<file path="src/rtl/baccarat_round_ctrl_if.sv">
// Signal bundle between the baccarat round controller, the card source and the
// hand registers/scoring logic. The controller attaches through the slave modport.
interface baccarat_round_ctrl_if #(
    parameter int CNT_W = 8
);
    logic             start;
    logic             card_valid;
    logic [3:0]       pscore;
    logic [3:0]       dscore;
    logic [3:0]       pcard3;
    logic             load_pcard1;
    logic             load_pcard2;
    logic             load_pcard3;
    logic             load_dcard1;
    logic             load_dcard2;
    logic             load_dcard3;
    logic             clear_hands;
    logic             player_win_light;
    logic             dealer_win_light;
    logic [CNT_W-1:0] player_wins;
    logic [CNT_W-1:0] dealer_wins;
    logic [CNT_W-1:0] ties;
    logic [CNT_W-1:0] round_num;
    logic             busy;
    logic             done;
    logic             err;

    modport master (
        output start, card_valid, pscore, dscore, pcard3,
        input  load_pcard1, load_pcard2, load_pcard3,
        input  load_dcard1, load_dcard2, load_dcard3, clear_hands,
        input  player_win_light, dealer_win_light,
        input  player_wins, dealer_wins, ties, round_num, busy, done, err
    );

    modport slave (
        input  start, card_valid, pscore, dscore, pcard3,
        output load_pcard1, load_pcard2, load_pcard3,
        output load_dcard1, load_dcard2, load_dcard3, clear_hands,
        output player_win_light, dealer_win_light,
        output player_wins, dealer_wins, ties, round_num, busy, done, err
    );
endinterface

</file>
<file path="src/rtl/baccarat_round_ctrl.sv">
// Multi-round baccarat dealing controller with third-card rules and saturating tallies.
// Optional card-wait timeout is enabled by defining BACCARAT_CARD_TIMEOUT_EN.
module baccarat_round_ctrl #(
    parameter int ROUNDS  = 8,
    parameter int CNT_W   = 8,
    parameter int HOLD    = 4,
    parameter int TIMEOUT = 64
) (
    input  logic                 slow_clock,
    input  logic                 reset,
    baccarat_round_ctrl_if.slave bus
);
    typedef enum logic [3:0] {
        IDLE, CLR, P1, D1, P2, D2, DECIDE, P3, BWAIT, D3, RESULT, SHOW, DONE
    } state_t;

    localparam int HW = $clog2(HOLD + 1);

    state_t           state, state_nxt;
    logic [HW-1:0]    hold_cnt;
    logic [CNT_W-1:0] player_wins, dealer_wins, ties, round_num;
    logic             player_light, dealer_light;
    logic             start_acc, is_deal, hold_done, last_round, timeout, err;

    function automatic logic [CNT_W-1:0] sat_inc(input logic [CNT_W-1:0] v);
        return (&v) ? v : v + CNT_W'(1);
    endfunction

    function automatic logic banker_draw(input logic [3:0] b, input logic [3:0] c3);
        case (b)
            4'd0, 4'd1, 4'd2: banker_draw = 1'b1;
            4'd3:             banker_draw = (c3 != 4'd8);
            4'd4:             banker_draw = (c3 >= 4'd2) && (c3 <= 4'd7);
            4'd5:             banker_draw = (c3 >= 4'd4) && (c3 <= 4'd7);
            4'd6:             banker_draw = (c3 >= 4'd6) && (c3 <= 4'd7);
            default:          banker_draw = 1'b0;
        endcase
    endfunction

    assign start_acc  = bus.start && ((state == IDLE) || (state == DONE));
    assign is_deal    = (state == P1) || (state == D1) || (state == P2) ||
                        (state == D2) || (state == P3) || (state == D3);
    assign hold_done  = (hold_cnt == HW'(HOLD - 1));
    assign last_round = (round_num == CNT_W'(ROUNDS - 1));

    // Parameter combinations outside this range are not supported.
    if (ROUNDS < 1 || HOLD < 1 || TIMEOUT < 1) begin : g_unsupported_params
    end

`ifdef BACCARAT_CARD_TIMEOUT_EN
    localparam int TW = $clog2(TIMEOUT + 1);
    logic [TW-1:0] wait_cnt;

    assign timeout = is_deal && !bus.card_valid && (wait_cnt == TW'(TIMEOUT - 1));

    always_ff @(posedge slow_clock) begin
        if (reset) begin
            wait_cnt <= '0;
            err      <= 1'b0;
        end else begin
            wait_cnt <= (is_deal && !bus.card_valid && !timeout) ? wait_cnt + TW'(1) : '0;
            if (timeout)        err <= 1'b1;
            else if (start_acc) err <= 1'b0;
        end
    end
`else
    assign timeout = 1'b0;
    assign err     = 1'b0;
`endif

    always_ff @(posedge slow_clock) begin
        if (reset) state <= IDLE;
        else       state <= state_nxt;
    end

    always_comb begin
        state_nxt = state;
        case (state)
            IDLE:   if (bus.start) state_nxt = CLR;
            CLR:    state_nxt = P1;
            P1:     if (bus.card_valid) state_nxt = D1;
            D1:     if (bus.card_valid) state_nxt = P2;
            P2:     if (bus.card_valid) state_nxt = D2;
            D2:     if (bus.card_valid) state_nxt = DECIDE;
            DECIDE: begin
                if (bus.pscore >= 4'd8 || bus.dscore >= 4'd8) state_nxt = RESULT;
                else if (bus.pscore <= 4'd5)                  state_nxt = P3;
                else if (bus.dscore <= 4'd5)                  state_nxt = D3;
                else                                          state_nxt = RESULT;
            end
            P3:     if (bus.card_valid) state_nxt = BWAIT;
            BWAIT:  state_nxt = banker_draw(bus.dscore, bus.pcard3) ? D3 : RESULT;
            D3:     if (bus.card_valid) state_nxt = RESULT;
            RESULT: state_nxt = SHOW;
            SHOW:   if (hold_done) state_nxt = last_round ? DONE : CLR;
            DONE:   if (bus.start) state_nxt = CLR;
            default: state_nxt = IDLE;
        endcase
        if (timeout) state_nxt = IDLE;
    end

    always_comb begin
        bus.load_pcard1 = (state == P1) && bus.card_valid;
        bus.load_dcard1 = (state == D1) && bus.card_valid;
        bus.load_pcard2 = (state == P2) && bus.card_valid;
        bus.load_dcard2 = (state == D2) && bus.card_valid;
        bus.load_pcard3 = (state == P3) && bus.card_valid;
        bus.load_dcard3 = (state == D3) && bus.card_valid;
        bus.clear_hands = (state == CLR);
        bus.busy        = (state != IDLE) && (state != DONE);
        bus.done        = (state == DONE);
    end

    // Lights, tallies, round index and the SHOW hold counter.
    always_ff @(posedge slow_clock) begin
        if (reset) begin
            player_light <= 1'b0;
            dealer_light <= 1'b0;
            player_wins  <= '0;
            dealer_wins  <= '0;
            ties         <= '0;
            round_num    <= '0;
            hold_cnt     <= '0;
        end else begin
            if (start_acc) begin
                player_wins <= '0;
                dealer_wins <= '0;
                ties        <= '0;
                round_num   <= '0;
            end
            if (state == CLR || timeout) begin
                player_light <= 1'b0;
                dealer_light <= 1'b0;
            end
            if (state == RESULT) begin
                player_light <= (bus.pscore >= bus.dscore);
                dealer_light <= (bus.dscore >= bus.pscore);
                if (bus.pscore > bus.dscore)      player_wins <= sat_inc(player_wins);
                else if (bus.pscore < bus.dscore) dealer_wins <= sat_inc(dealer_wins);
                else                              ties        <= sat_inc(ties);
            end
            hold_cnt <= (state == SHOW) ? hold_cnt + HW'(1) : '0;
            if (state == SHOW && hold_done && !last_round) round_num <= round_num + CNT_W'(1);
        end
    end

    assign bus.player_win_light = player_light;
    assign bus.dealer_win_light = dealer_light;
    assign bus.player_wins      = player_wins;
    assign bus.dealer_wins      = dealer_wins;
    assign bus.ties             = ties;
    assign bus.round_num        = round_num;
    assign bus.err              = err;
endmodule

</file>
<file path="src/flat_wrapper.sv">
// flat-port wrapper written by rule: the top's interface ports become plain ports
module baccarat_round_ctrl_flat 
#(
    parameter int ROUNDS  = 8,
    parameter int CNT_W   = 8,
    parameter int HOLD    = 4,
    parameter int TIMEOUT = 64
)
  (slow_clock, reset, bus_start, bus_card_valid, bus_pscore, bus_dscore, bus_pcard3, bus_load_pcard1, bus_load_pcard2, bus_load_pcard3, bus_load_dcard1, bus_load_dcard2, bus_load_dcard3, bus_clear_hands, bus_player_win_light, bus_dealer_win_light, bus_player_wins, bus_dealer_wins, bus_ties, bus_round_num, bus_busy, bus_done, bus_err);
  baccarat_round_ctrl_if #(.CNT_W(CNT_W)) bus_i ();
  input  logic slow_clock;
  input  logic reset;
  input wire logic [$bits(bus_i.start)-1:0] bus_start;
  input wire logic [$bits(bus_i.card_valid)-1:0] bus_card_valid;
  input wire logic [$bits(bus_i.pscore)-1:0] bus_pscore;
  input wire logic [$bits(bus_i.dscore)-1:0] bus_dscore;
  input wire logic [$bits(bus_i.pcard3)-1:0] bus_pcard3;
  output wire logic [$bits(bus_i.load_pcard1)-1:0] bus_load_pcard1;
  output wire logic [$bits(bus_i.load_pcard2)-1:0] bus_load_pcard2;
  output wire logic [$bits(bus_i.load_pcard3)-1:0] bus_load_pcard3;
  output wire logic [$bits(bus_i.load_dcard1)-1:0] bus_load_dcard1;
  output wire logic [$bits(bus_i.load_dcard2)-1:0] bus_load_dcard2;
  output wire logic [$bits(bus_i.load_dcard3)-1:0] bus_load_dcard3;
  output wire logic [$bits(bus_i.clear_hands)-1:0] bus_clear_hands;
  output wire logic [$bits(bus_i.player_win_light)-1:0] bus_player_win_light;
  output wire logic [$bits(bus_i.dealer_win_light)-1:0] bus_dealer_win_light;
  output wire logic [$bits(bus_i.player_wins)-1:0] bus_player_wins;
  output wire logic [$bits(bus_i.dealer_wins)-1:0] bus_dealer_wins;
  output wire logic [$bits(bus_i.ties)-1:0] bus_ties;
  output wire logic [$bits(bus_i.round_num)-1:0] bus_round_num;
  output wire logic [$bits(bus_i.busy)-1:0] bus_busy;
  output wire logic [$bits(bus_i.done)-1:0] bus_done;
  output wire logic [$bits(bus_i.err)-1:0] bus_err;
  assign bus_i.start = bus_start;
  assign bus_i.card_valid = bus_card_valid;
  assign bus_i.pscore = bus_pscore;
  assign bus_i.dscore = bus_dscore;
  assign bus_i.pcard3 = bus_pcard3;
  assign bus_load_pcard1 = bus_i.load_pcard1;
  assign bus_load_pcard2 = bus_i.load_pcard2;
  assign bus_load_pcard3 = bus_i.load_pcard3;
  assign bus_load_dcard1 = bus_i.load_dcard1;
  assign bus_load_dcard2 = bus_i.load_dcard2;
  assign bus_load_dcard3 = bus_i.load_dcard3;
  assign bus_clear_hands = bus_i.clear_hands;
  assign bus_player_win_light = bus_i.player_win_light;
  assign bus_dealer_win_light = bus_i.dealer_win_light;
  assign bus_player_wins = bus_i.player_wins;
  assign bus_dealer_wins = bus_i.dealer_wins;
  assign bus_ties = bus_i.ties;
  assign bus_round_num = bus_i.round_num;
  assign bus_busy = bus_i.busy;
  assign bus_done = bus_i.done;
  assign bus_err = bus_i.err;
  baccarat_round_ctrl #(.ROUNDS(ROUNDS), .CNT_W(CNT_W), .HOLD(HOLD), .TIMEOUT(TIMEOUT)) u_core (.slow_clock(slow_clock), .reset(reset), .bus(bus_i));
endmodule
</file>
<file path="config.mk">
export PLATFORM = ihp-sg13g2
export DESIGN_NAME = baccarat_round_ctrl_flat
export DESIGN_NICKNAME = d
export VERILOG_FILES = /design/src/rtl/baccarat_round_ctrl_if.sv /design/src/rtl/baccarat_round_ctrl.sv /design/src/flat_wrapper.sv
export SDC_FILE = /design/constraint.sdc
export NUM_CORES = 1
export LEC_CHECK = 0
export BUFFER_PORTS_ARGS = -buffer_cell sg13g2_buf_2
export CORE_MARGIN = 20
export CORE_UTILIZATION = 45
export CTS_BUF_LIST = sg13g2_buf_8
export CTS_CLUSTER_SIZE = 7
export DETAILED_ROUTE_END_ITERATION = 8
export PLACE_DENSITY = 0.77
export RECOVER_POWER = 50
export SYNTH_ARGS = -nofsm -noshare
export SYNTH_HDL_FRONTEND = slang
export SYNTH_SLANG_ARGS = --single-unit
</file>
<file path="constraint.sdc">
create_clock -name slow_clock -period 1.6 [get_ports slow_clock]
set_input_delay 0.16 -clock slow_clock [delete_from_list [all_inputs] [get_ports slow_clock]]
set_output_delay 0.16 -clock slow_clock [all_outputs]
set_load 0.05 [all_outputs]
</file>
<file path="ihp-sg13g2_excerpts/config.mk">
# Some lines of ihp-sg13g2/config.mk
# A value set with ?= is a default, which the design's own settings replace.
export DONT_USE_CELLS += \
sg13g2_lgcp_1 \
sg13g2_sighold \
sg13g2_slgcp_1 \
sg13g2_dfrbp_2
export MIN_ROUTING_LAYER    ?= Metal2
export MAX_ROUTING_LAYER    ?= Metal5
</file>
<file path="ihp-sg13g2_excerpts/tech.lef">
# Some lines of ihp-sg13g2/lef/sg13g2_tech.lef
LAYER Metal2
  TYPE ROUTING ;
  DIRECTION VERTICAL ;
  PITCH 0.48 ;
  WIDTH 0.20 ;
END Metal2
LAYER Metal3
  TYPE ROUTING ;
  DIRECTION HORIZONTAL ;
  PITCH 0.42 ;
  WIDTH 0.20 ;
END Metal3
LAYER Metal4
  TYPE ROUTING ;
  DIRECTION VERTICAL ;
  PITCH 0.48 ;
  WIDTH 0.20 ;
END Metal4
LAYER Metal5
  TYPE ROUTING ;
  DIRECTION HORIZONTAL ;
  PITCH 0.42 ;
  WIDTH 0.20 ;
END Metal5
# Some lines of ihp-sg13g2/lef/sg13g2_stdcell.lef
SITE CoreSite
  CLASS CORE ;
  SIZE 0.48 BY 3.78 ;
END CoreSite
</file>
<file path="ihp-sg13g2_excerpts/setRC.tcl">
# Some lines of ihp-sg13g2/setRC.tcl
# Resistance in kohm and capacitance in pF, per um of wire. Final timing uses extracted values instead.
set_layer_rc -layer Metal2 -resistance 2.53519E-03 -capacitance 1.69121E-04
set_layer_rc -layer Metal3 -resistance 1.54329E-03 -capacitance 1.82832E-04
set_layer_rc -layer Metal4 -resistance 6.31424E-04 -capacitance 1.66454E-04
set_layer_rc -layer Metal5 -resistance 6.84051E-04 -capacitance 8.57431E-05
set_wire_rc -signal -resistance 2.07259E-03 -capacitance 1.73072E-04
set_wire_rc -clock -resistance 2.48603E-03 -capacitance 1.44812E-04
</file>
<file path="ihp-sg13g2_excerpts/cells.lib">
/* Parts of the Liberty data used for synthesis and timing (excerpt, values as in the source).
   Cells: for some kinds of gate, the type with the most total area after synthesis (run 1). Some
   cells of the worst setup path after synthesis (run 1) are included. Some of that path's arcs have
   their delay table, with only the index points near the path's slews and loads. The other tables
   are samples, cut to their first index points. Everything else is left out. */
/* ihp-sg13g2/lib/sg13g2_stdcell_typ_1p20V_25C.lib */
library (sg13g2_stdcell_typ_1p20V_25C) {
  delay_model : table_lookup;
  capacitive_load_unit (1,pf);
  leakage_power_unit : "1pW";
  time_unit : "1ns";
  voltage_unit : "1V";
  nom_temperature : 25;
  nom_voltage : 1.2;
  operating_conditions (sg13g2_stdcell_typ_1p20V_25C) {
    process : 1;
    temperature : 25;
    voltage : 1.2;
  }
  lu_table_template (TIMING_DELAY_7x7ds1) {
    variable_1 : input_net_transition;
    variable_2 : total_output_net_capacitance;
  }
  power_lut_template (passive_POWER_7x1ds1) {
    variable_1 : input_transition_time;
  }
  cell (sg13g2_a21oi_1) {
    area : 9.072;
    cell_leakage_power : 114.477;
    pin (Y) {
      direction : "output";
      function : "!((A1*A2)+B1)";
      timing () {
        related_pin : "A2";
        timing_sense : negative_unate;
        timing_type : combinational;
        cell_rise (TIMING_DELAY_7x7ds1) {
          index_1 ("0.0966, 0.174, 0.3294");
          index_2 ("0.001, 0.0234, 0.039");
          values ( \
            "0.0831245, 0.219637, 0.310125", \
            "0.100136, 0.247476, 0.338835", \
            "0.12236, 0.296557, 0.393826" \
          );
        }
        cell_fall (TIMING_DELAY_7x7ds1) {
          index_1 ("0.0186, 0.0966");
          index_2 ("0.001, 0.0234");
          values ( \
            "0.0437264, 0.138243", \
            "0.0725252, 0.175583" \
          );
        }
      }
    }
    pin (A1) {
      direction : "input";
      capacitance : 0.00301392;
      rise_capacitance : 0.00298592;
      fall_capacitance : 0.00304192;
    }
    pin (A2) {
      direction : "input";
      capacitance : 0.00304949;
      rise_capacitance : 0.00309582;
      fall_capacitance : 0.00300316;
    }
    pin (B1) {
      direction : "input";
      capacitance : 0.00287829;
      rise_capacitance : 0.0029488;
      fall_capacitance : 0.00280779;
    }
  }
  cell (sg13g2_buf_1) {
    area : 7.2576;
    pin (X) {
      direction : "output";
      function : "A";
      timing () {
        related_pin : "A";
        timing_sense : positive_unate;
        timing_type : combinational;
        cell_fall (TIMING_DELAY_7x7ds1) {
          index_1 ("0.0186, 0.0966, 0.174");
          index_2 ("0.001, 0.0234, 0.039");
          values ( \
            "0.0526983, 0.107891, 0.142774", \
            "0.0854813, 0.142136, 0.177085", \
            "0.105421, 0.163464, 0.198522" \
          );
        }
      }
    }
    pin (A) {
      direction : "input";
      capacitance : 0.00226339;
      rise_capacitance : 0.00229273;
      fall_capacitance : 0.00223405;
    }
  }
  cell (sg13g2_dfrbpq_1) {
    area : 48.9888;
    cell_leakage_power : 510.516;
    pin (Q) {
      direction : "output";
      function : "IQ";
      timing () {
        related_pin : "CLK";
        timing_sense : non_unate;
        timing_type : rising_edge;
        cell_fall (TIMING_DELAY_7x7ds1) {
          index_1 ("0.0186, 0.0966");
          index_2 ("0.001, 0.0234, 0.039");
          values ( \
            "0.154285, 0.209118, 0.243731", \
            "0.191894, 0.246853, 0.281603" \
          );
        }
      }
    }
    pin (CLK) {
      direction : "input";
      capacitance : 0.00276968;
      rise_capacitance : 0.00296935;
      fall_capacitance : 0.00253673;
      internal_power () {
        rise_power (passive_POWER_7x1ds1) {
          index_1 ("0.0186, 0.0966");
          values ( \
            "0.0110468, 0.0106605" \
          );
        }
      }
    }
    pin (D) {
      direction : "input";
      capacitance : 0.00141962;
      rise_capacitance : 0.00140953;
      fall_capacitance : 0.00142972;
    }
    pin (RESET_B) {
      direction : "input";
      capacitance : 0.00508666;
      rise_capacitance : 0.00509659;
      fall_capacitance : 0.00507838;
    }
    ff (IQ,IQN) {
      clear : "RESET_B'";
      clocked_on : "CLK";
      next_state : "D";
    }
  }
  cell (sg13g2_nand2b_1) {
    area : 9.072;
    pin (Y) {
      direction : "output";
      function : "!(!A_N*B)";
      timing () {
        related_pin : "A_N";
        timing_sense : positive_unate;
        timing_type : combinational;
        cell_fall (TIMING_DELAY_7x7ds1) {
          index_1 ("0.0186, 0.0966");
          index_2 ("0.001, 0.0234");
          values ( \
            "0.0626503, 0.158686", \
            "0.0948581, 0.191487" \
          );
        }
      }
    }
    pin (A_N) {
      direction : "input";
      capacitance : 0.00224218;
      rise_capacitance : 0.0022721;
      fall_capacitance : 0.00221226;
    }
    pin (B) {
      direction : "input";
      capacitance : 0.00302537;
      rise_capacitance : 0.00314371;
      fall_capacitance : 0.00290704;
    }
  }
  cell (sg13g2_nand3_1) {
    area : 9.072;
    cell_leakage_power : 87.1848;
    pin (Y) {
      direction : "output";
      function : "!(A*B*C)";
    }
    pin (A) {
      direction : "input";
      capacitance : 0.00287977;
      rise_capacitance : 0.00291574;
      fall_capacitance : 0.0028438;
    }
    pin (B) {
      direction : "input";
      capacitance : 0.00300949;
      rise_capacitance : 0.00311491;
      fall_capacitance : 0.00290407;
    }
    pin (C) {
      direction : "input";
      capacitance : 0.00297917;
      rise_capacitance : 0.00310025;
      fall_capacitance : 0.00285809;
    }
  }
  cell (sg13g2_nor2_1) {
    area : 7.2576;
    cell_leakage_power : 82.9235;
    pin (Y) {
      direction : "output";
      function : "!(A+B)";
      timing () {
        related_pin : "A";
        timing_sense : negative_unate;
        timing_type : combinational;
        cell_fall (TIMING_DELAY_7x7ds1) {
          index_1 ("0.3294, 0.6408, 1.263");
          index_2 ("0.001, 0.0234");
          values ( \
            "0.0866908, 0.21205", \
            "0.113926, 0.290583", \
            "0.148626, 0.400171" \
          );
        }
      }
    }
    pin (A) {
      direction : "input";
      capacitance : 0.00304068;
      rise_capacitance : 0.00301218;
      fall_capacitance : 0.00306918;
    }
    pin (B) {
      direction : "input";
      capacitance : 0.00291906;
      rise_capacitance : 0.00299277;
      fall_capacitance : 0.00284534;
    }
  }
  cell (sg13g2_nor3_1) {
    area : 9.072;
    pin (Y) {
      direction : "output";
      function : "!(A+B+C)";
      timing () {
        related_pin : "C";
        timing_sense : negative_unate;
        timing_type : combinational;
        cell_rise (TIMING_DELAY_7x7ds1) {
          index_1 ("0.0186, 0.0966");
          index_2 ("0.039, 0.0648");
          values ( \
            "0.392517, 0.618077", \
            "0.42247, 0.648649" \
          );
        }
      }
    }
    pin (A) {
      direction : "input";
      capacitance : 0.00301098;
      rise_capacitance : 0.00297013;
      fall_capacitance : 0.00305182;
    }
    pin (B) {
      direction : "input";
      capacitance : 0.00302226;
      rise_capacitance : 0.00301265;
      fall_capacitance : 0.00303188;
    }
    pin (C) {
      direction : "input";
      capacitance : 0.00289876;
      rise_capacitance : 0.00297618;
      fall_capacitance : 0.00282134;
    }
  }
  cell (sg13g2_o21ai_1) {
    area : 9.072;
    cell_leakage_power : 126.64;
    pin (Y) {
      direction : "output";
      function : "!((A1+A2)*B1)";
    }
    pin (A1) {
      direction : "input";
      capacitance : 0.00337155;
      rise_capacitance : 0.00346418;
      fall_capacitance : 0.00327892;
    }
    pin (A2) {
      direction : "input";
      capacitance : 0.0033406;
      rise_capacitance : 0.00352754;
      fall_capacitance : 0.00315366;
    }
    pin (B1) {
      direction : "input";
      capacitance : 0.00320963;
      rise_capacitance : 0.00329962;
      fall_capacitance : 0.00311964;
    }
  }
}
</file>
# Word level (Yosys, flattened, before mapping)

Cells that the tools add are included.

Input port bits: 16
Bits in registers: 41
Word-level logic and storage cells: 122
Output and inout bits: 44

Add/subtract/negate cells: 5
Multiplexer cells: 35
Equal/unequal tests: 33
$lt $le $gt $ge: 12
Bitwise logic cells: 1
Reductions and logical operators: 28

Operators with widths:

| operator            | number |
|---|---|
| $mux 8              | 16 |
| $pmux 4 s12         | 1 |
| $mux 4              | 11 |
| $add 8x1->8 const B | 4 |
| $reduce_and 8->1    | 4 |
| $eq 4x3->1 const B  | 7 |
| $eq 4x4->1 const B  | 5 |
| $eq 4x2->1 const B  | 4 |
| $ne 4x4->1 const B  | 4 |
| $logic_and 1x1->1   | 13 |
| $le 4x3->1 const B  | 3 |
| $ne 2x2->1 const B  | 6 |
| $eq 4x1->1 const B  | 2 |
| $eq 8x3->1 const B  | 1 |
| $ge 4x3->1 const B  | 2 |
| $ge 4x4->1          | 2 |
| $ge 4x4->1 const B  | 2 |
| $logic_not 4->1     | 2 |
| $pmux 1 s5          | 1 |
| $ge 4x2->1 const B  | 1 |
| $gt 4x4->1          | 1 |
| $lt 4x4->1          | 1 |
| $mux 1              | 4 |
| $mux 2              | 2 |
| 11 further kinds    | 15 |

# Longest topological paths before layout

Gate-level depths: netlist (run 1).

Depth in word-level cells: 7
Depth in mapped cells: 9

# Least setup slack after synthesis (run 1)

No wires, ideal clock.

Kind: reg-to-reg
Start point: register u_core.state[2]
End point: register u_core.dealer_light (netlist: u_core.bus.dealer_win_light)
Required time: 1.474 ns
Stages on the path, launching flop included: 8
Arrival: 1.327 ns
Clock period less this slack: 1.453 ns
Library setup time: 0.126 ns
Path slack: 0.147 ns
Cell sequence: dfrbpq_1 buf_8 buf_1 nand2b_1 nor3_1 nor2_1 a21oi_1 a21oi_1

Word-level cells in the longest chain between the ends: 2
Elaborated cells on any way between the ends: 4
Those cells by class: eq/ne (2); mux (1); reduce/logical (1)

Ends and longest elaborated chain:

| element                     | RTL line                   | text |
|---|---|---|
| start, declared             | baccarat_round_ctrl.sv:19  | `state_t state, state_nxt;` |
| start signal, assigned      | baccarat_round_ctrl.sv:73  | `else state <= state_nxt;` |
| $eq 4x1->1                  | -                          |  |
| via bus_clear_hands         | flat_wrapper.sv:24         | `output wire logic [$bits(bus_i.clear_hands)-1:0] bus_clear_hands;` |
| $reduce_bool 2->1 (no line) | -                          |  |
| end signal, assigned        | baccarat_round_ctrl.sv:137 | `dealer_light <= (bus.dscore >= bus.pscore);` |
| end, declared               | baccarat_round_ctrl.sv:22  | `logic player_light, dealer_light;` |

The timed path passes the listed nets, and every way through them passes these cells.
A chain may end at the register's enable or synchronous reset.

# Worst setup path in the final report (run 1)

Start point: register u_core.state[1]
End point: register u_core.player_wins[6] (netlist: u_core.bus.player_wins[6])

Word-level cells in the longest chain between the ends: 6
Elaborated cells on any way between the ends: 9
Those cells by class: eq/ne (3); mux (3); reduce/logical (3)

Ends and longest elaborated chain:

| element                                              | RTL line                   | text |
|---|---|---|
| $eq 4x4->1 / $logic_not 4->1 (equally long branches) | baccarat_round_ctrl.sv:40  | `assign start_acc = bus.start && ((state == IDLE) \|\| (state == DONE));` |
| $logic_or 1x1->1                                     | baccarat_round_ctrl.sv:40  |  |
| $logic_and 1x1->1                                    | baccarat_round_ctrl.sv:40  |  |
| $mux 8                                               | baccarat_round_ctrl.sv:125 | `if (start_acc) begin` |
| $mux 8                                               | baccarat_round_ctrl.sv:138 | `if (bus.pscore > bus.dscore) player_wins <= sat_inc(player_wins);` |
| $mux 8                                               | baccarat_round_ctrl.sv:135 | `if (state == RESULT) begin` |
| end signal, assigned                                 | baccarat_round_ctrl.sv:138 |  |
| end, declared                                        | baccarat_round_ctrl.sv:21  | `logic [CNT_W-1:0] player_wins, dealer_wins, ties, round_num;` |

Several ways; a longest one is shown, not always the timed one.

# The excerpt's cells in the synthesized netlist (run 1)

Cells by type:

| cell type                     | number | total area (um^2) |
|---|---|---|
| dfrbpq_1                      | 41     | 2008.5 |
| a21oi_1                       | 36     | 326.6 |
| o21ai_1                       | 30     | 272.2 |
| nand3_1                       | 25     | 226.8 |
| nor2_1                        | 23     | 166.9 |
| nor3_1                        | 15     | 136.1 |
| nand2b_1                      | 12     | 108.9 |
| buf_1                         | 7      | 50.8 |
| types not in the excerpt (26) | 139    | 1431.5 |
| total                         | 328    | 4728.3 |

# Slew, load and delay along the worst setup path after synthesis (run 1)

No wires, ideal clock.

Kind: reg-to-reg
Clock arrival at the launching flip-flop: 0.0000 ns

Arc by arc:

| cell type | timing arc | edges        | input transition (ns) | fanout | load capacitance (pF) | cell delay (ns) | arrival at the output (ns) |
|---|---|---|---|---|---|---|---|
| dfrbpq_1  | CLK -> Q   | rise -> fall | 0.0000                | 1      | 0.0084                | 0.1635          | 0.1635 |
| buf_8     | A -> X     | fall -> fall | 0.0358                | 8      | 0.0304                | 0.0816          | 0.2451 |
| buf_1     | A -> X     | fall -> fall | 0.0275                | 10     | 0.0272                | 0.1202          | 0.3653 |
| nand2b_1  | A_N -> Y   | fall -> fall | 0.0911                | 2      | 0.0059                | 0.1137          | 0.4790 |
| nor3_1    | C -> Y     | fall -> rise | 0.0533                | 2      | 0.0530                | 0.5285          | 1.0075 |
| nor2_1    | A -> Y     | rise -> fall | 0.6802                | 2      | 0.0059                | 0.1555          | 1.1630 |
| a21oi_1   | A2 -> Y    | fall -> rise | 0.1239                | 1      | 0.0031                | 0.1022          | 1.2653 |
| a21oi_1   | A2 -> Y    | rise -> fall | 0.0624                | 1      | 0.0014                | 0.0618          | 1.3271 |

Arrival: 1.3271 ns
Required time: 1.4740 ns
Path slack: 0.1469 ns

==> flow_summary_export.csv, run 1 <==
group,metric,value,unit
pwr,intPower,2.01,mW
critical_path,path_cells,"buf_1, nand3_1, nor3_1, o21ai_1, o21ai_1, and3_1",
synthesis,synth_comb_area_leader,"simple AND/OR/NAND/NOR gates",
clock_network,ctsRootBufferMaster,"buf_8",
clock_network,cts_tree,"done",
synthesis,synth_seq_cells,41,
synthesis,synthSimpleGateAreaFrac,0.333,
critical_path,end_kind,"register",
global_routing,grt_usage,0.0666,
pwr,p_per_area,470,nW/um^2
drt,vias_per_cell,5.69,
timing,slew_headroom,0.864,
clock_network,postCtsSetupBuffers,0,
timing,drv_slew,0,
finish,diodes,0,
pwr,comb_power_share,0.192,
critical_path,start_kind,"register",
die,die_h,143,um
synthesis,synthFlopType,"dfrbpq_1",
synthesis,synth_top_area_frac,0.425,
die,start_util,0.471,
finish,drive_gt1_frac,0.0830,
synthesis,yosysUniqueCellTypes,34,
placement,place.gp.congestion,0.495,
pwr,p_sw_frac,0.251,
critical_path,crit_required,1.65,ns
die,ios,60,
critical_path,crit_fanout,6,
drt,avgRoutedWirePerCell,21.8,um
clock_network,clock_path_buffers,2,
synthesis,synth-compound-area-share,0.145,
timing,fmax,717,MHz
pwr,pwr-share-seq,0.539,
pwr,power_leakage,288,nW
synthesis,synth_xor_xnor_area_share,0.0338,
critical_path,worst-setup-path-type,"register to register",
finish,syn2layout_area_growth,20.8,%
finish,fin_cells,446,
timing,fin_crit_sh,0.871,
die,die_w,143,um
drt,vias,2539,
finish,fillers,586,
pwr,ir_drop,3.29,mV
timing,whs,0.140,ns
clock_network,ctsHoldBuffers,0,
clock_network,clk_pin_slew,0.03,ns
clock_network,clock_latency,0.17,ns
global_routing,antenna_found_initial,0,
die,die_area,20300,um^2
worst_hold_path,min_path_type,"input port to register",
synthesis,netlist_top_cells_count,"dfrbpq_1, a21oi_1, o21ai_1",
synthesis,yosysWarnings,1,
placement,portBuffers,58,
die,core-area,10000,um^2
clock_network,cts_buffers,9,
clock_network,cts_sinks,41,
pwr,power,2.68,mW
die,tap_cells,0,
synthesis,muxShareOfSynthArea,0.00384,
run,cap_violations,0,
timing,grt_setup_unrepaired,"no",
synthesis,synth.area.top_cells,"dfrbpq_1, a21oi_1, o21ai_1, nand3_1, nand2_1",
global_routing,grt_max_degree,9,
timing,tightest_slew,0.340,ns
synthesis,synth-seq-area-share,0.425,
timing,drv_fanout,0,
critical_path,cpMaxStageDelayCell,"nand3_1",
timing,fin_worst_skew,0.00446,ns
placement,placed_area,5530,um^2
drt,drtIter0Drc,135,
timing,setup_viol,0,
critical_path,cpPeakStageDelay,0.23,ns
timing,setup_tns,0,ns
placement,placed_cells,430,
die,rows,26,
finish,nets,457,
synthesis,synth_largest_area_cell,"dfrbpq_1",
critical_path,cpMostUsedCell,"o21ai_1",
global_routing,gr-total-overflow,0,
pwr,p_switching,673,uW
critical_path,arrival,1.45,ns
clock_network,cts_resized,0,
global_routing,first_global_vias,2475,
pwr,clkPwrFrac,0.269,
drt,dr.pass1.iters,4,
clock_network,htree_levels,3,
finish,final_cell_area,5710,um^2
synthesis,synth_most_common_cell,"dfrbpq_1",
global_routing,grt_pass1_wl,15.2,mm
run_status,status,"finished clean",
timing,final_hold_viol_count,0,
drt,antenna_left,0,
timing,post-route-worst-setup-slack,0.206,ns
timing,period_needed,1.39,ns
placement,dpl.hpwl,7.78,mm
synthesis,synth_area,4730,um^2
drt,drc,0,
synthesis,postSynthCellCount,328,
placement,place_ws,0.207,ns
finish,final_util,0.568,
drt,wl,9.74,mm
synthesis,avgSynthCellArea,14.4,um^2
## area by class of cell
class | instances | area, um^2 | share of cell area
clock buffers | 9 | 212 | 0.0372
multi-input cells | 250 | 2430 | 0.426
repair buffers | 78 | 608 | 0.106
flip-flops and latches | 41 | 2010 | 0.352
inverters | 19 | 103 | 0.0181
tie cells | 42 | 305 | 0.0534
clock inverters | 7 | 38.1 | 0.00667
## registers in the layout, indices dropped and copies added, names as in the netlist
| name | flops |
|---|---|
| u_core.bus.dealer_win_light | 1 |
| u_core.bus.player_win_light | 1 |
| u_core.bus.round_num | 8 |
| u_core.state | 4 |
| u_core.hold_cnt | 3 |
| u_core.bus.player_wins | 8 |
| u_core.bus.ties | 8 |
| u_core.bus.dealer_wins | 8 |
## path summary, 6_finish.rpt
| check | endpoint | start | depth (start not counted) | slack (ns) |
|---|---|---|---|---|
| max | u_core.bus.player_wins[6] | u_core.state[1] | 6 | 0.21 |
| max reg2reg | u_core.bus.player_wins[6] | u_core.state[1] | 6 | 0.21 |
| min reg2reg | u_core.hold_cnt[0] | u_core.hold_cnt[0] | 1 | 0.30 |
| min | u_core.bus.player_wins[0] | reset | 2 | 0.14 |
## critical path, delay by kind of cell, from the launching register on
family                 cells  cell delay [ns]
DFF                        1             0.21
buffers and inverters      1             0.15
and+or+nand+nor            3             0.54
AOI/OAI and AO/OA          2             0.38
## cell families after synthesis
kind of cell / after synthesis
other: 2
AO/OA/AOI/OAI: 73
XOR/XNOR: 11
AND/OR/NAND/NOR: 165
flip-flops: 41
buffers and inverters: 35
multiplexers: 1
## power groups by stage
stage | registers (mW) | logic, mW | clock network (mW)
after global routing | 1.45 | 0.569 | 0.774
final | 1.45 | 0.516 | 0.722
after floorplan | 1.45 | 0.392 | 0
after CTS | 1.45 | 0.523 | 0.736
after detailed placement | 1.46 | 0.520 | 0
after global placement | 1.46 | 0.514 | 0
## routing by layer
| layer | vias to the layer above | share of wire | track usage | wire length, um |
|---|---|---|---|---|
| Metal5 | - | 0 | 0 | 0 |
| Metal3 | 43 | 0.46 | 0.109 | 4460 |
| Metal4 | 0 | 0.017 | 0 | 164 |
| Metal2 | 1130 | 0.53 | 0.163 | 5120 |
| Metal1 | 1366 | - | - | - |
## layout by cell type, fill, tap and decap left out, types with 3 or more instances in the layout
cell,n
buf_2,23
nor2_1,23
and2_1,9
nand2_1,25
buf_1,55
nand3b_1,6
xor2_1,5
a21oi_1,36
nand4_1,7
a21o_1,3
or3_1,7
dfrbpq_1,41
nor4_1,5
and3_1,6
nand2b_1,12
nor3_1,15
nor3_2,3
xnor2_1,6
o21ai_1,30
inv_1,26
nor2b_1,14
tiehi,41
buf_8,9
nand3_1,25
No activity file was read; power rests on OpenSTA's default activity.
==> run 2: changes to the inputs <==
--- a/config.mk
+++ b/config.mk
@@ -5,6 +5,7 @@
 export SDC_FILE = /design/constraint.sdc
 export NUM_CORES = 1
 export LEC_CHECK = 0
+export ABC_AREA = 1
 export BUFFER_PORTS_ARGS = -buffer_cell sg13g2_buf_2
 export CORE_MARGIN = 20
 export CORE_UTILIZATION = 45
==> run 2 against run 1 <==
Against the previous run:
- flip-flop and latch count did not move
- combinational power up 3%
- largest cell class unchanged
- clock skew is 0.0022 ns lower
- sequential share of layout area grew 0.98 points
- synthesized cell count grew 7.0%
- die area shrank 3.0%
- via count down 2.7%
- power increased by 1.0%
- critical path type unchanged
- highest routed layer unchanged
==> flow_summary_export.csv, run 2 <==
group,metric,value,unit
global_routing,grt_max_degree,9,
worst_hold_path,hold_start,"reset",
clock_network,ctsHoldBuffers,0,
clock_network,ctsRootBufferMaster,"buf_8",
pwr,p_per_area,488,nW/um^2
clock_network,cts_tree,"done",
finish,nets,479,
clock_network,clock_path_buffers,2,
critical_path,rr_worst_depth,11,
placement,placed_area,5370,um^2
clock_network,clk_pin_slew,0.03,ns
timing,slew_headroom,0.898,
critical_path,reg2reg_to,"u_core.bus.ties[4]",
timing,fmax,691,MHz
critical_path,crit_start,"u_core.state[1]",
drt,vias_per_cell,5.28,
finish,syn2layout_area_growth,22.5,%
synthesis,synthFlopType,"dfrbpq_1",
timing,fin_crit_sh,0.905,
timing,setup_tns,0,ns
drt,drc,0,
finish,drive_gt1_frac,0.105,
die,die_h,140,um
synthesis,yosysWarnings,1,
synthesis,synth_area,4530,um^2
drt,antenna_left,0,
pwr,power_leakage,258,nW
drt,wl,9.15,mm
clock_network,cts_sinks,41,
critical_path,worst-setup-path-type,"register to register",
worst_hold_path,min_path_type,"input port to register",
synthesis,synth_largest_area_cell,"dfrbpq_1",
synthesis,synth_seq_cells,41,
timing,grt_setup_unrepaired,"no",
critical_path,crit_fanout,5,
critical_path,crit_required,1.64,ns
drt,dr_wl_metal4,251,um
finish,layout_common_cells,"nand2_1, inv_1, nor2_1, buf_1",
synthesis,synth.area.top_cells,"dfrbpq_1, nand2_1, nor2_1, a21oi_1, inv_1",
synthesis,synth_top_area_frac,0.443,
run,cap_violations,0,
timing,whs,0.164,ns
global_routing,first_global_vias,2450,
global_routing,gr-total-overflow,0,
drt,drtIter0Drc,127,
placement,portBuffers,58,
worst_hold_path,holdPathEnd,"u_core.bus.player_win_light",
die,die_w,140,um
synthesis,avgSynthCellArea,12.9,um^2
worst_hold_path,min_path_cells,2,
clock_network,postCtsSetupBuffers,0,
placement,place.gp.congestion,0.506,
timing,setup_viol,0,
timing,final_hold_viol_count,0,
clock_network,clock_latency,0.17,ns
critical_path,start_kind,"register",
critical_path,arrival,1.49,ns
clock_network,htree_levels,3,
die,die_area,19700,um^2
critical_path,ff2ff_setup_slack,0.15,ns
drt,dr.pass1.iters,4,
timing,post-route-worst-setup-slack,0.152,ns
timing,period_needed,1.45,ns
placement,place_ws,0.162,ns
finish,diodes,0,
global_routing,grt_usage,0.0649,
timing,tightest_slew,0.255,ns
pwr,ir_drop,3.55,mV
die,core-area,9430,um^2
synthesis,synth-seq-area-share,0.443,
finish,final_cell_area,5560,um^2
drt,metal2Wirelength,5.11,mm
drt,route.metal3.wl,3.79,mm
synthesis,netlist_top_cells_count,"nand2_1, nor2_1, inv_1",
drt,avgRoutedWirePerCell,19.6,um
placement,dpl.hpwl,7.57,mm
synthesis,synth_most_common_cell,"nand2_1",
finish,final_common_cell,"nand2_1",
clock_network,cts_buffers,9,
synthesis,postSynthCellCount,351,
synthesis,yosysUniqueCellTypes,27,
global_routing,grt_pass1_wl,14.7,mm
drt,vias,2471,
critical_path,end_kind,"register",
run_status,status,"finished clean",
die,rows,25,
timing,fin_worst_skew,0.00221,ns
die,start_util,0.481,
timing,drv_fanout,0,
die,ios,60,
die,tap_cells,0,
timing,drv_slew,0,
global_routing,antenna_found_initial,0,
critical_path,rr_startpoint,"u_core.state[1]",
clock_network,cts_resized,0,
## run 2: cell types whose count changed in the layout (fill, tap and decap cells not counted), moves of 7 or more
cell / change
buf_1: -11
nand2_1: +36
o21ai_1: -7
inv_1: +29
nor2_1: +30
or3_1: -7
and2_1: -7
nand3_1: -14
## run 2: area by class of cell
cell class | instances | area [um^2]
Multi-Input combinational cell | 253 | 2200
Clock buffer | 9 | 212
Inverter | 50 | 276
Sequential cell | 41 | 2010
Timing Repair Buffer | 66 | 519
Tie cell | 42 | 305
Clock inverter | 7 | 38.1
Fill cell | 563 | 3880
## run 2: through the flow
step	power, mW	utilization	instances
3_3_place_gp	2.01	0.569	452
3_5_place_dp	2.02	0.569	452
2_1_floorplan	1.87	-	391
6_report	2.71	0.589	468
5_1_grt	2.84	0.589	468
4_1_cts	2.74	0.596	468
## run 2: how the worst max path moves through the flow
stage / slack (ns) / cells after the start / to
after floorplan: 0.18 / 9 / u_core.bus.dealer_wins[2]
after global placement: 0.21 / 11 / u_core.bus.player_wins[6]
after detailed placement: 0.16 / 11 / u_core.bus.player_wins[6]
after global routing: 0.02 / 11 / u_core.bus.ties[4]
final: 0.15 / 11 / u_core.bus.ties[4]
after CTS: 0.17 / 11 / u_core.bus.ties[4]
## run 2: cell families (layout without fill, tap and decap cells)
group           count (synthesis)  count (layout)  synth area share
xor+xnor                        7               7            0.0224
other cells                     2              42           0.00320
flops                          41              41             0.443
simple gates                  175             175             0.316
buf+inv                        55             132            0.0692
compound gates                 71              71             0.146
## run 2: routing by layer
layer,GRT usage,vias to the layer above,part of all wire
Metal1,-,1345,-
Metal2,0.169,1065,0.56
Metal3,0.0990,61,0.41
Metal4,0,0,0.027
Metal5,0,-,0
## run 2: report_power, final
part           switching [mW]  internal, mW  total [mW]
registers              0.0288          1.44        1.47
logic                   0.381         0.154       0.534
clock network           0.278         0.426       0.704
total                   0.687          2.02        2.71
## run 2: worst max-delay path: stages, from the launching register on
cell      delay, ns
dfrbpq_1       0.23
nor2b_2        0.16
nand2_2        0.10
nor2_2         0.10
inv_2          0.05
nor2_2         0.11
nand2_2        0.09
nor2_2         0.08
nand3_1        0.15
nor2_2         0.11
nand2_2        0.07
a21oi_1        0.07
